[config.mk]
export PLATFORM = ihp-sg13g2
export DESIGN_NAME = seg_scan_ctrl
export DESIGN_NICKNAME = d
export VERILOG_FILES = /design/src/rtl/seg_scan_ctrl.sv
export SDC_FILE = /design/constraint.sdc
export NUM_CORES = 1
export LEC_CHECK = 0
export ABC_AREA = 1
export BUFFER_PORTS_ARGS = -buffer_cell sg13g2_buf_2
export CAP_MARGIN = 20
export CORE_ASPECT_RATIO = 0.7
export CORE_MARGIN = 20
export CORE_UTILIZATION = 25
export CTS_CLUSTER_DIAMETER = 150
export DETAILED_ROUTE_END_ITERATION = 7
export PLACE_DENSITY = 0.43
export SLEW_MARGIN = 25
export SYNTH_ARGS = -nofsm -noshare
export SYNTH_HDL_FRONTEND = slang
export SYNTH_SLANG_ARGS = --single-unit
[constraint.sdc]
create_clock -name clk -period 1.75 [get_ports clk]
set_input_delay 0.175 -clock clk [delete_from_list [all_inputs] [get_ports clk]]
set_output_delay 0.175 -clock clk [all_outputs]
set_load 0.05 [all_outputs]
[src/rtl/seg_scan_ctrl.sv]
// seg_scan_ctrl: multiplexes one shared hex_to_7seg decoder across NUM_DIGITS common-anode digits with dead time and tear-free frame updates.
// Define LEAD_ZERO_BLANK_EN to blank leading zero digits (digit 0 is always shown).
module seg_scan_ctrl #(
  parameter int NUM_DIGITS   = 4,
  parameter int DIV          = 50000,
  parameter int BLANK_CYCLES = 2
) (
  input  logic                    clk,
  input  logic                    rst_n,
  input  logic [4*NUM_DIGITS-1:0] data_in,
  input  logic                    load,
  output logic                    load_ack,
  output logic [3:0]              hex_out,
  input  logic [6:0]              seg_in,
  output logic [6:0]              seg_out,
  output logic [NUM_DIGITS-1:0]   dig_n,
  output logic                    frame_tick
);
  localparam int CW = DIV > 2 ? $clog2(DIV) : 1;
  localparam int IW = NUM_DIGITS > 2 ? $clog2(NUM_DIGITS) : 1;
  localparam int DW = 4*NUM_DIGITS;
  typedef enum logic {DEAD, ON} state_t;
  state_t          state_q, state_d;
  logic [CW-1:0]   cnt_q, cnt_d;
  logic [IW-1:0]   idx_q, idx_d;
  logic [DW-1:0]   disp_q, disp_d, shad_q, shad_d;
  logic            pend_q, pend_d;
  logic [3:0]      hex_q, hex_d;
  logic [6:0]      seg_q, seg_d;
  logic            wrap, last, apply, blank_cur;
  assign wrap  = cnt_q == CW'(DIV-1);
  assign last  = idx_q == IW'(NUM_DIGITS-1);
  assign apply = wrap & last;
`ifdef LEAD_ZERO_BLANK_EN
  logic [NUM_DIGITS-1:0] blank;
  logic                  hi_zero;
  // blank[k] is set when nibble k and every nibble above it are zero
  always_comb begin
    hi_zero = 1'b1;
    blank   = '0;
    for (int k = NUM_DIGITS-1; k > 0; k--) begin
      hi_zero  = hi_zero & (disp_q[4*k +: 4] == 4'h0);
      blank[k] = hi_zero;
    end
  end
  assign blank_cur = blank[idx_q];
`else
  assign blank_cur = 1'b0;
`endif
  always_comb begin
    state_d = state_q;
    seg_d   = seg_q;
    hex_d   = hex_q;
    cnt_d   = wrap ? '0 : cnt_q + 1'b1;
    idx_d   = wrap ? (last ? '0 : idx_q + 1'b1) : idx_q;
    disp_d  = apply && pend_q ? shad_q : disp_q;
    shad_d  = load ? data_in : shad_q;
    pend_d  = load | (pend_q & ~apply);
    if (wrap) begin
      state_d = DEAD;
      seg_d   = 7'h7F;
      hex_d   = disp_d[4*idx_d +: 4];
    end else if (state_q == DEAD && cnt_q == CW'(BLANK_CYCLES-1)) begin
      state_d = ON;
      seg_d   = blank_cur ? 7'h7F : seg_in;
    end
  end
  always_ff @(posedge clk or negedge rst_n) begin
    if (!rst_n) begin
      state_q <= DEAD;
      cnt_q   <= '0;
      idx_q   <= '0;
      disp_q  <= '0;
      shad_q  <= '0;
      pend_q  <= 1'b0;
      hex_q   <= '0;
      seg_q   <= 7'h7F;
    end else begin
      state_q <= state_d;
      cnt_q   <= cnt_d;
      idx_q   <= idx_d;
      disp_q  <= disp_d;
      shad_q  <= shad_d;
      pend_q  <= pend_d;
      hex_q   <= hex_d;
      seg_q   <= seg_d;
    end
  end
  assign hex_out    = hex_q;
  assign seg_out    = seg_q;
  assign dig_n      = state_q == ON ? ~(NUM_DIGITS'(1) << idx_q) : '1;
  assign frame_tick = apply;
  assign load_ack   = apply & pend_q;
endmodule
### Word level (Yosys, flattened, before mapping)

Cells that the tools add are included.

* bits in registers: 63
* word-level logic and storage cells: 34

* $add $sub $neg: 2
* equality and inequality tests: 3
* shift operators: 2
* multiplexer cells: 9
* bitwise gates (word level): 7
* reductions and logical operators: 3

Operator list (number)
* 16-bit two-way mux: 2
* 16-bit by 1-bit adder with 16-bit output, second input constant: 1
* 16-bit by 1-bit equality test with 1-bit output, second input constant: 1
* 16-bit equality test, second input constant: 1
* 16-bit by 5-bit indexed part select with 4-bit output: 1
* 7-bit two-way mux: 2
* 2-bit two-way mux: 2
* 4-bit two-way mux: 1
* 4-bit inverter: 1
* 1-bit by 2-bit << shifter with 4-bit output, first input constant: 1
* 1-bit AND: 3
* 2-bit by 1-bit adder with 2-bit output, second input constant: 1
* 2-bit equality test, second input constant: 1
* 1-bit logical AND: 2
* 1-bit two-way mux: 2
* 1-bit inverter: 2
* 2-bit nonzero test: 1
* 1-bit bitwise OR: 1

### Longest topological paths before layout

Gate-level depths: netlist (run 1).

* word-level depth: 5
* gate-level depth with buffers: 15
* mapped depth without buffers: 13

### Worst setup path after synthesis (run 1)

No wires, ideal clock.

* path kind: reg-to-output
* start point: register cnt_q[1]
* end point: output load_ack
* arrival: 1.521 ns
* data required time: 1.575 ns
* setup slack: 0.054 ns
* cell stages (with the launch flop): 7
* path buffers: 1
* path through: dfrbpq_1 -> nand2_2 -> nor3_2 -> nand3_1 -> buf_2 -> nor3_1 -> and2_1

* longest elaborated chain between the ends: 3

RTL lines
* from (decl): RTL line 24 `logic [CW-1:0] cnt_q, cnt_d;`
* from (signal assigned): RTL line 80 `cnt_q <= cnt_d;`
* 16-bit equality test: RTL line 31 `assign wrap = cnt_q == CW'(DIV-1);`
* 1-bit AND: RTL line 33 `assign apply = wrap & last;`
* named net frame_tick: RTL line 17 `output logic frame_tick`
* 1-bit AND: RTL line 93 `assign load_ack = apply & pend_q;`
* to (decl): RTL line 12 `output logic load_ack,`

The timed path passes the listed nets, and every way through them passes these cells.

### Worst setup path after layout (run 1)

* start point: register cnt_q[5]
* end point: output load_ack

* longest elaborated chain between the ends: 3

RTL lines (RTL line)
* 16-bit equality test: 31
* 1-bit AND: 33
* 1-bit AND: 93

No other way between the ends.

==> results of run 1 <==
area by class of cell:
class                           count  area (µm²)  share of cell area [%]
Clock buffer                       17         749                    11.6
Clock inverter                      1        5.44                  0.0840
Inverter                           27         147                    2.27
Multi-Input combinational cell    196        1870                    28.9
Timing Repair Buffer               73         619                    9.55
Sequential cell                    63        3090                    47.6
Yosys cell counts:
| cell | number |
|---|---|
| a21oi_1 | 4 |
| and2_1 | 5 |
| buf_1 | 9 |
| buf_2 | 2 |
| dfrbpq_1 | 63 |
| inv_1 | 27 |
| mux2_1 | 16 |
| nand2_1 | 67 |
| nand2_2 | 1 |
| nand2b_1 | 2 |
| nand3_1 | 48 |
| nand4_1 | 3 |
| nor2_1 | 10 |
| nor2b_1 | 5 |
| nor3_1 | 11 |
| nor3_2 | 3 |
| nor4_1 | 2 |
| o21ai_1 | 10 |
| xnor2_1 | 6 |
| xor2_1 | 3 |
cell usage in the layout, fill, tap and decap left out, types with 6 or more instances in the layout:
cell type,Yosys,final
buf_1,9,27
mux2_1,16,16
nor3_1,11,10
nand3_1,48,48
inv_1,27,28
nand2_1,67,67
o21ai_1,10,10
dfrbpq_1,63,63
buf_2,2,45
buf_16,0,16
nor2_1,10,10
xnor2_1,6,6
power breakdown:
| part | internal (mW) | switching [mW] |
|---|---|---|
| Sequential | 1.97 | 0.0165 |
| Clock | 1.37 | 0.511 |
| Combinational | 0.0477 | 0.0513 |
| Total | 3.38 | 0.578 |
through the flow:
step | instances | setup slack (ns)
after floorplan | 297 | 0.0542
after global placement | 358 | 0.113
after detailed placement | 358 | 0.133
after CTS | 376 | 0.0326
after global routing | 377 | 0.00440
final | 377 | 0.141
kinds of logic (layout without fill, tap and decap cells):
group	count (synthesis)	after routing	share of synthesized area, %
and+or+nand+nor	157	157	25.4
AOI/OAI and AO/OA	14	14	2.45
buffers and inverters	38	118	4.45
xor gates and xnor gates	9	9	2.52
muxes	16	16	5.60
DFF	63	63	59.6
what timing repair did:
item / in CTS / in global routing
resized for setup: 1 / 0
setup buffers: 0 / 1
pin swaps: 0 / 0
endpoints found under the setup margin: 1 / 4
final timing paths:
check                           from    endpoint  slack (ns)  cells after the start
hold reg to reg            disp_q[1]   disp_q[1]        0.29                      2
max in group asynchronous      rst_n   disp_q[4]        1.11                      4
setup reg to reg            cnt_q[1]   cnt_q[15]        0.20                     10
min in group asynchronous      rst_n  seg_out[2]        0.11                      1
setup / recovery            cnt_q[5]    load_ack        0.14                      8
hold / removal             seg_in[3]  seg_out[3]        0.02                      2
worst max-delay path: stages (launching register included):
cell and delay, ns:
dfrbpq_1 0.20, nor2_1 0.11, inv_1 0.10, nor3_1 0.12, nand3_1 0.10, buf_4 0.11, nor3_2 0.12, and2_1 0.12
buf_2 0.14
routing by layer:
layer,vias to the layer above,track usage [%],wire length (µm)
Metal3,17,8.37,5660
Metal1,1196,-,-
Metal2,1069,9.04,4570
Metal4,0,0,105
Metal5,-,0,0
state kept, by name, indices dropped and copies added (netlist names):
register  count
cnt_q        16
disp_q       16
hex_out       4
idx_q         2
pend_q        1
seg_out       7
shad_q       16
state_q       1
==> key figures, run 1 <==
Drt
  • DR WL/cell: 27.4 µm
  • Detailed Route WL: 10,300 µm
  • DRC Markers: 0
  • Vias: 2,282
  • Via density: a little over 6
  • 1st-iter DRT viols: 91
  • Remaining antenna violation count after routing: 0
  • Drt first pass iters: 4

Min path
  • Worst min path class: input pin to flip-flop

Die
  • Top-Level Pins: 43
  • Core Rows: 31
  • Well Taps: 0
  • Die width: 212 µm
  • Area of the core: a little over 20,000 µm²
  • Die Footprint: 34,000 µm²
  • Starting Density: between 20% and 30%
  • Die height: 160 µm

Clocking
  • Clock Sinks: 63
  • CTS tree: built
  • Htree depth: 4
  • CTS clk-pin slew, worst paths: 0.03 ns
  • Hold buffers post-CTS: 0
  • Root Driver: buf_8
  • CTS Buf Count: 17
  • Skew-Pair Late Insertion Delay: 0.30 ns
  • Deepest clock path buffer count: 2

Outcome
  • Failing checks: max-fanout violations
  • Run status: complete, but fails checks

Placement
  • Placed inst area: approximately 5700 µm²
  • I/O Buffers: 42
  • Gp weighted congestion: 0.509
  • Hpwl dp: between 8000 and 9000 µm

Global routing
  • Largest net degree at the start of global routing: 17
  • First-pass GRT wire length: 16,100 µm
  • Initial antenna violation count: 0
  • Via count of the first global-routing pass: 2,466
  • GRT Resource Usage Total: under 10%
  • Gr ovfl total: 0

Power and ir drop
  • Power Dens Cells: 611 nW/µm²
  • Pleak: roughly 890 nW
  • VDD IR max: around 10 mV
  • Power Total: 3.96 mW

STA
  • Final hold violation count: 0
  • Max-fanout violation count: 1
  • Slew headroom: 89.2%
  • Period utilization: 91.9%
  • Tmin final: 1.61 ns
  • Fmax: 0.622 GHz
  • Worst-margin pin slew: 0.271 ns
  • Slew Limit Fails: 0
  • RSZ-0062 raised after global routing: false
  • Clk_skew: 0.00735 ns
  • # setup viols final: 0
  • Worst hold margin: between 0.02 and 0.025 ns
  • Setup_tns: 0 ns

Layout
  • Final core occ: approximately a third
  • Area growth from synthesis to layout: 25.0%
  • Inserted Diodes: 0
  • Share of cells above drive strength 1: about 18%
  • Layout Nets: between 400 and 500
  • Non-Filler Cell Area, Final: 6480 µm²
  • Fill cells: around 1.3k

Synthesis
  • Syn Nets: 323
  • Top post-synthesis cells by area: dfrbpq_1 (60%), nand2_1 (9.4%), nand3_1 (8.4%), mux2_1 (5.6%), inv_1 (2.8%)
  • Warnings, synthesis: 1
  • Seq/Total Area, Yosys: about three fifths
  • Synth Area per Inst: about 17 µm²
  • Synth Cell Area: between 5000 and 6000 µm²
  • Mapped Cells: a little under 300
  • Area leader, netlist: dfrbpq_1
  • Post-synthesis cell type count: 20
  • Synth top area share: 59.6%
  • Synth Register Bits: 63

Worst setup path
  • Kind of critical path: flip-flop to primary output
  • Crit Path Max Fanout: 4
  • Arrival @ worst endpoint: approximately 1.4 ns
  • Critical path required time: 1.57 ns
  • Worst setup SP type: flip-flop
  • Crit end category: primary output

Run
  • Maxcap violations: 0
Note: power is estimated with default switching activity, not from simulation.
==> run 2, diff against run 1 <==
--- a/config.mk
+++ b/config.mk
@@ -5,7 +5,7 @@
 export SDC_FILE = /design/constraint.sdc
 export NUM_CORES = 1
 export LEC_CHECK = 0
-export ABC_AREA = 1
+export ABC_AREA = 0
 export BUFFER_PORTS_ARGS = -buffer_cell sg13g2_buf_2
 export CAP_MARGIN = 20
 export CORE_ASPECT_RATIO = 0.7
==> run 2 against run 1 <==
  * The flow still finishes with violations (max-fanout violations)
  * Maximum frequency down 2.5%
  * Clock-buffer cell count is the same
  * Utilization rose by 0.25 points
  * First-iteration DRC count fell by 36%
  * Synthesized area decreased by 1.1%
  * Register-to-register slack improved by 0.05 ns
  * Hold slack better by 0.044 ns
  * Die area fell by 0.88%
  * Worst setup slack lost 0.042 ns
  * Critical path depth down 4
  * Critical endpoint unchanged
  * Largest cell class unchanged
  * Largest power group unchanged
==> key figures, run 2 <==
Placement
  • Placed inst area: 5530 µm²
  • Gp weighted congestion: 0.498
  • Setup WS pre-CTS: 0.259 ns
  • Hpwl dp: 6800 µm
  • I/O Buffers: 42

Global routing
  • Gr ovfl total: 0
  • First-pass GRT wire length: 13,800 µm
  • Initial antenna violation count: 0
  • Largest net degree at the start of global routing: 17
  • Via count of the first global-routing pass: between 2k and 2.5k
  • GRT Resource Usage Total: under 10%

Clocking
  • Post-CTS sizing: 0
  • Htree depth: 4
  • CTS clk-pin slew, worst paths: approximately 0.030 ns
  • CTS Buf Count: 17
  • Post-CTS Setup Repair Bufs: 0
  • Clock Sinks: between 60 and 70
  • Root Driver: buf_8
  • Hold buffers post-CTS: 0
  • Deepest clock path buffer count: 2
  • Skew-Pair Late Insertion Delay: roughly 0.3 ns
  • CTS tree: built

Layout
  • Most frequent cells in the layout: dfrbpq_1 (63), buf_2 (44), mux2_1 (33)
  • Area of the multi-input gates: 1820 µm²
  • Inserted Diodes: 0
  • Layout Nets: 315
  • Commonest non-fill, non-tap cell in the layout: dfrbpq_1
  • Non-Filler Cell Area, Final: 6280 µm²
  • Area growth from synthesis to layout: 22.6%
  • Final core occ: between 30% and 40%
  • Share of cells above drive strength 1: 24.3%
  • Biggest regs: cnt_q x16, disp_q x16, shad_q x16
  • Fill cells: 1,239
  • Seq. cell area: 3090 µm²

Synthesis
  • Synth top area share: 60.2%
  • Top post-synthesis cells by area: dfrbpq_1 (60%), mux2_1 (12%), xnor2_1 (3.1%), mux4_1 (3.0%), mux2_2 (2.7%)
  • Synth Area per Inst: approximately 24 µm²
  • Area leader, netlist: dfrbpq_1
  • Most numerous cell in the Yosys netlist: dfrbpq_1
  • Mapped Cells: around 220
  • Synth Register Bits: 63
  • Syn Nets: between 200 and 250
  • Warnings, synthesis: 1
  • Synth cell count leaders: dfrbpq_1 (63), mux2_1 (33), inv_1 (14), nor2_1 (12), xnor2_1 (11)
  • Seq/Total Area, Yosys: about 60%
  • Synth Cell Area: roughly 5100 µm²
  • Post-synthesis cell type count: 29
  • Top FF cell, synth: dfrbpq_1

Die
  • Die width: 211 µm
  • Starting Density: 26.4%
  • Die Footprint: 33,700 µm²
  • Area of the core: a little under 20,000 µm²
  • Well Taps: 0
  • Top-Level Pins: 43
  • Core Rows: 30
  • Die height: 160 µm

Run
  • Maxcap violations: 0

Drt
  • Detailed Route WL: 8950 µm
  • Remaining antenna violation count after routing: 0
  • 1st-iter DRT viols: 58
  • Vias: 1,810
  • DRC Markers: 0
  • DR WL/cell: 31.1 µm
  • Via density: 6.28
  • Drt first pass iters: 3

STA
  • Tmin final: ~1.7 ns
  • Slew headroom: 87.2%
  • RSZ-0062 raised after global routing: false
  • Period utilization: 94.3%
  • Fmax: 0.606 GHz
  • Final hold violation count: 0
  • Setup_tns: 0 ns
  • PnR worst setup slack: 0.0998 ns
  • # setup viols final: 0
  • Max-fanout violation count: 1
  • Worst-margin pin slew: 0.322 ns
  • Clk_skew: 0.0115 ns
  • Slew Limit Fails: 0

Worst setup path
  • Worst setup SP type: flip-flop
  • Crit end category: primary output
  • Crit Path Max Fanout: 7
  • Kind of critical path: flip-flop to primary output
  • Critical path required time: 1.57 ns
  • Arrival @ worst endpoint: 1.48 ns

Power and ir drop
  • Power Dens Cells: 631 nW/µm²
  • Pleak: 861 nW
  • VDD IR max: about 4.2 mV

Outcome
  • Run status: complete, but fails checks
  • Failing checks: max-fanout violations

Min path
  • Worst min path class: input pin to flip-flop
==> run 2: power breakdown <==
| part | internal (mW) | total, mW | switching [mW] |
|---|---|---|---|
| Sequential | 1.97 | 1.98 | 0.0168 |
| Clock | 1.37 | 1.88 | 0.513 |
| Combinational | 0.0511 | 0.103 | 0.0513 |
==> run 2: final cells by class <==
| type | instances | share of cell area, % |
|---|---|---|
| Inverter | 14 | 1.21 |
| Clock inverter | 1 | 0.0866 |
| Sequential cell | 63 | 49.1 |
| Clock buffer | 17 | 11.9 |
| Multi-Input combinational cell | 129 | 29.0 |
| Timing Repair Buffer | 64 | 8.66 |
==> run 2: stage by stage <==
stage,hold slack (ns),instances,total power [mW]
2_1_floorplan,0.269,217,2.05
3_3_place_gp,0.287,270,2.11
3_5_place_dp,0.292,270,2.10
4_1_cts,0.0481,288,4.00
5_1_grt,0.0434,288,4.07
6_report,0.0682,288,3.97
==> run 2: cell families after synthesis <==
| kind of cell | after synthesis | synth area share [%] |
|---|---|---|
| mux | 44 | 17.4 |
| buf+inv | 25 | 4.21 |
| flops | 63 | 60.2 |
| compound gates | 11 | 2.69 |
| simple gates | 58 | 10.9 |
| xor+xnor | 16 | 4.53 |
==> run 2: layer usage <==
metal,up-vias,track usage (%),wire (µm)
Metal5,-,0,0
Metal4,0,0,0
Metal3,0,7.48,5040
Metal2,850,7.52,3910
Metal1,960,-,-
==> run 2: worst max-delay path: stages, from the launching register on <==
cell and delay (ns):
dfrbpq_1 0.23, and4_1 0.26, and3_2 0.19, and4_1 0.28, buf_2 0.20
==> run 2: path summary, 6_finish.rpt <==
path                         endpoint  cells past startpoint  slack (ns)       start
min reg2reg                  cnt_q[7]                      1        0.30    cnt_q[7]
max in group asynchronous  seg_out[3]                      3        1.16       rst_n
max                          load_ack                      4         0.1    cnt_q[1]
min in group asynchronous  hex_out[0]                      1        0.13       rst_n
max reg2reg                 disp_q[4]                      5        0.25    cnt_q[1]
min                         shad_q[6]                      2        0.07  data_in[6]
==> run 3, diff against run 2 <==
--- a/config.mk
+++ b/config.mk
@@ -13,6 +13,7 @@
 export CORE_UTILIZATION = 25
 export CTS_CLUSTER_DIAMETER = 150
 export DETAILED_ROUTE_END_ITERATION = 7
+export HOLD_SLACK_MARGIN = 0.15
 export PLACE_DENSITY = 0.43
 export SLEW_MARGIN = 25
 export SYNTH_ARGS = -nofsm -noshare
==> run 3 against run 2 <==
  * The flow still finishes with violations (max-fanout violations)
  * Maximum frequency up 0.11%
  * Flip-flop and latch count unchanged
  * First-iteration DRC count up 19%
  * Global-route usage up 0.054 points
  * Via count up 5.5%
  * Critical endpoint unchanged
==> key figures, run 3 (synthesis results as in run 2) <==
Layout
  • Fill cells: between 1k and 1.5k
  • Most frequent cells in the layout: dfrbpq_1 (63), buf_2 (44), mux2_1 (33)
  • Share of cells above drive strength 1: 22.2%
  • Inserted Diodes: 0
  • Area growth from synthesis to layout: 31.2%
  • Commonest non-fill, non-tap cell in the layout: dfrbpq_1
  • Biggest regs: cnt_q x16, disp_q x16, shad_q x16
  • Layout Nets: approximately 340
  • Final core occ: 34.7%

Die
  • Starting Density: 26.4%
  • Die height: 160 µm
  • Top-Level Pins: 43
  • Die Footprint: around 34,000 µm²
  • Die width: 211 µm
  • Core Rows: 30
  • Area of the core: 19,400 µm²
  • Well Taps: 0

Power and ir drop
  • Power Total: 4.01 mW
  • Clock share of power: 46.9%
  • Sequential Power Share: 49.5%
  • Internal: 3.42 mW
  • Power Dens Cells: 596 nW/µm²
  • VDD IR max: 4.21 mV
  • Sw frac: around 15%
  • Pleak: 843 nW
  • Comb power frac: 3.6%
  • Net Sw Power: 0.587 mW

STA
  • Worst-margin pin slew: 0.322 ns
  • Max-fanout violation count: 1
  • Slew Limit Fails: 0
  • # setup viols final: 0
  • Period utilization: 94.2%
  • Worst hold margin: ~0.30 ns
  • Tmin final: 1.65 ns
  • Fmax: 0.607 GHz
  • PnR worst setup slack: 0.102 ns
  • Final hold violation count: 0
  • Slew headroom: about 87%
  • Setup_tns: 0 ns
  • Clk_skew: 0.0107 ns
  • RSZ-0062 raised after global routing: false

Placement
  • Gp weighted congestion: 0.498
  • I/O Buffers: 42
  • Hpwl dp: 6800 µm
  • Setup WS pre-CTS: about 0.26 ns

Run
  • Maxcap violations: 0

Worst setup path
  • Worst-path cell chain: and4_1 -> and3_2 -> and4_1 -> buf_2
  • Crit path capture: load_ack
  • R2R setup slack: 0.25 ns
  • Kind of critical path: flip-flop to primary output
  • Crit end category: primary output
  • Worst setup SP type: flip-flop
  • Crit-path slowest cell: and4_1
  • Critical path required time: 1.57 ns
  • Worst reg2reg startpoint: cnt_q[1]
  • R2r endpoint: disp_q[4]
  • Crit path launch: cnt_q[1]
  • Arrival @ worst endpoint: 1.47 ns
  • Cell mode on critical path: and4_1
  • Crit Path Max Fanout: 7
  • Crit path largest cell delay: 0.28 ns
  • R2R depth: 5

Clocking
  • Clock Sinks: 63
  • CTS tree: built
  • Post-CTS sizing: 0
  • Htree depth: 4
  • CTS clk-pin slew, worst paths: 0.03 ns
  • CTS Buf Count: 17
  • Root Driver: buf_8
  • Deepest clock path buffer count: 2
  • Skew-Pair Late Insertion Delay: 0.30 ns

Global routing
  • Via count of the first global-routing pass: 2,179
  • Largest net degree at the start of global routing: 17
  • Gr ovfl total: 0
  • GRT Resource Usage Total: ~3.8%
  • First-pass GRT wire length: 14,100 µm
  • Initial antenna violation count: 0

Drt
  • Drt first pass iters: 4
  • 1st-iter DRT viols: between 60 and 70
  • Via density: 6.06
  • Remaining antenna violation count after routing: 0
  • DR WL/cell: 29.1 µm
  • Vias: 1,910
  • DRC Markers: 0
  • Detailed Route WL: between 9000 and 10,000 µm

Outcome
  • Run status: complete, but fails checks
  • Failing checks: max-fanout violations

Min path
  • Worst min path class: flip-flop to flip-flop
[run 3: changes by cell type in the layout (fill, tap and decap cells not counted)]
| cell | before | now |
|---|---|---|
| dlygate4sd3_1 | 0 | 27 |
[run 3: power groups by stage]
stage / combinational (mW) / clock [mW] / sequential [mW]
floorplan: 0.0510 / 0 / 1.99
global placement: 0.105 / 0 / 2.00
detailed placement: 0.104 / 0 / 2.00
CTS: 0.145 / 1.91 / 1.99
global route: 0.154 / 1.97 / 1.99
finish: 0.143 / 1.88 / 1.98
[run 3: worst max-delay path: cells and delay by family, from the launching register on]
family	cells	cell delay [ns]
DFF	1	0.23
and+or+nand+nor	3	0.73
buffers and inverters	1	0.20
[run 3: timing repair]
item	CTS	global route
hold buffers	27	0
endpoints found under the hold margin	27	0
setup buffers	0	0
[run 3: metrics by stage]
step | cell area (µm²) | instances
floorplan | 5120 | 217
detailed placement | 5530 | 270
finish | 6720 | 315
CTS | 6720 | 315
global route | 6720 | 315
global placement | 5530 | 270
[run 3: area by class of cell]
cell class	instances	area, µm²	area share [%]
Sequential cell	63	3090	45.9
Multi-Input combinational cell	129	1820	27.1
Timing Repair Buffer	91	985	14.7
Clock buffer	17	749	11.1
Inverter	14	76.2	1.13
Clock inverter	1	5.44	0.0809
[run 3: metal layers]
| metal | GRT usage (%) | vias to the layer above | wire length, µm |
|---|---|---|---|
| Metal1 | - | 1014 | - |
| Metal3 | 7.50 | 2 | 5100 |
| Metal4 | 0 | 0 | 5 |
| Metal2 | 7.74 | 894 | 4060 |
| Metal5 | 0 | - | 0 |
[run 3: how the worst min path moves through the flow]
stage          startpoint          to  slack [ns]  cells after the start
3_5_place_dp     cnt_q[7]    cnt_q[7]        0.29                      1
6_report         cnt_q[7]    cnt_q[7]        0.30                      1
5_1_grt        seg_out[5]  seg_out[5]        0.32                      1
3_3_place_gp     cnt_q[7]    cnt_q[7]        0.29                      1
4_1_cts          cnt_q[7]    cnt_q[7]        0.31                      1
2_1_floorplan       rst_n    cnt_q[0]        0.27                      0
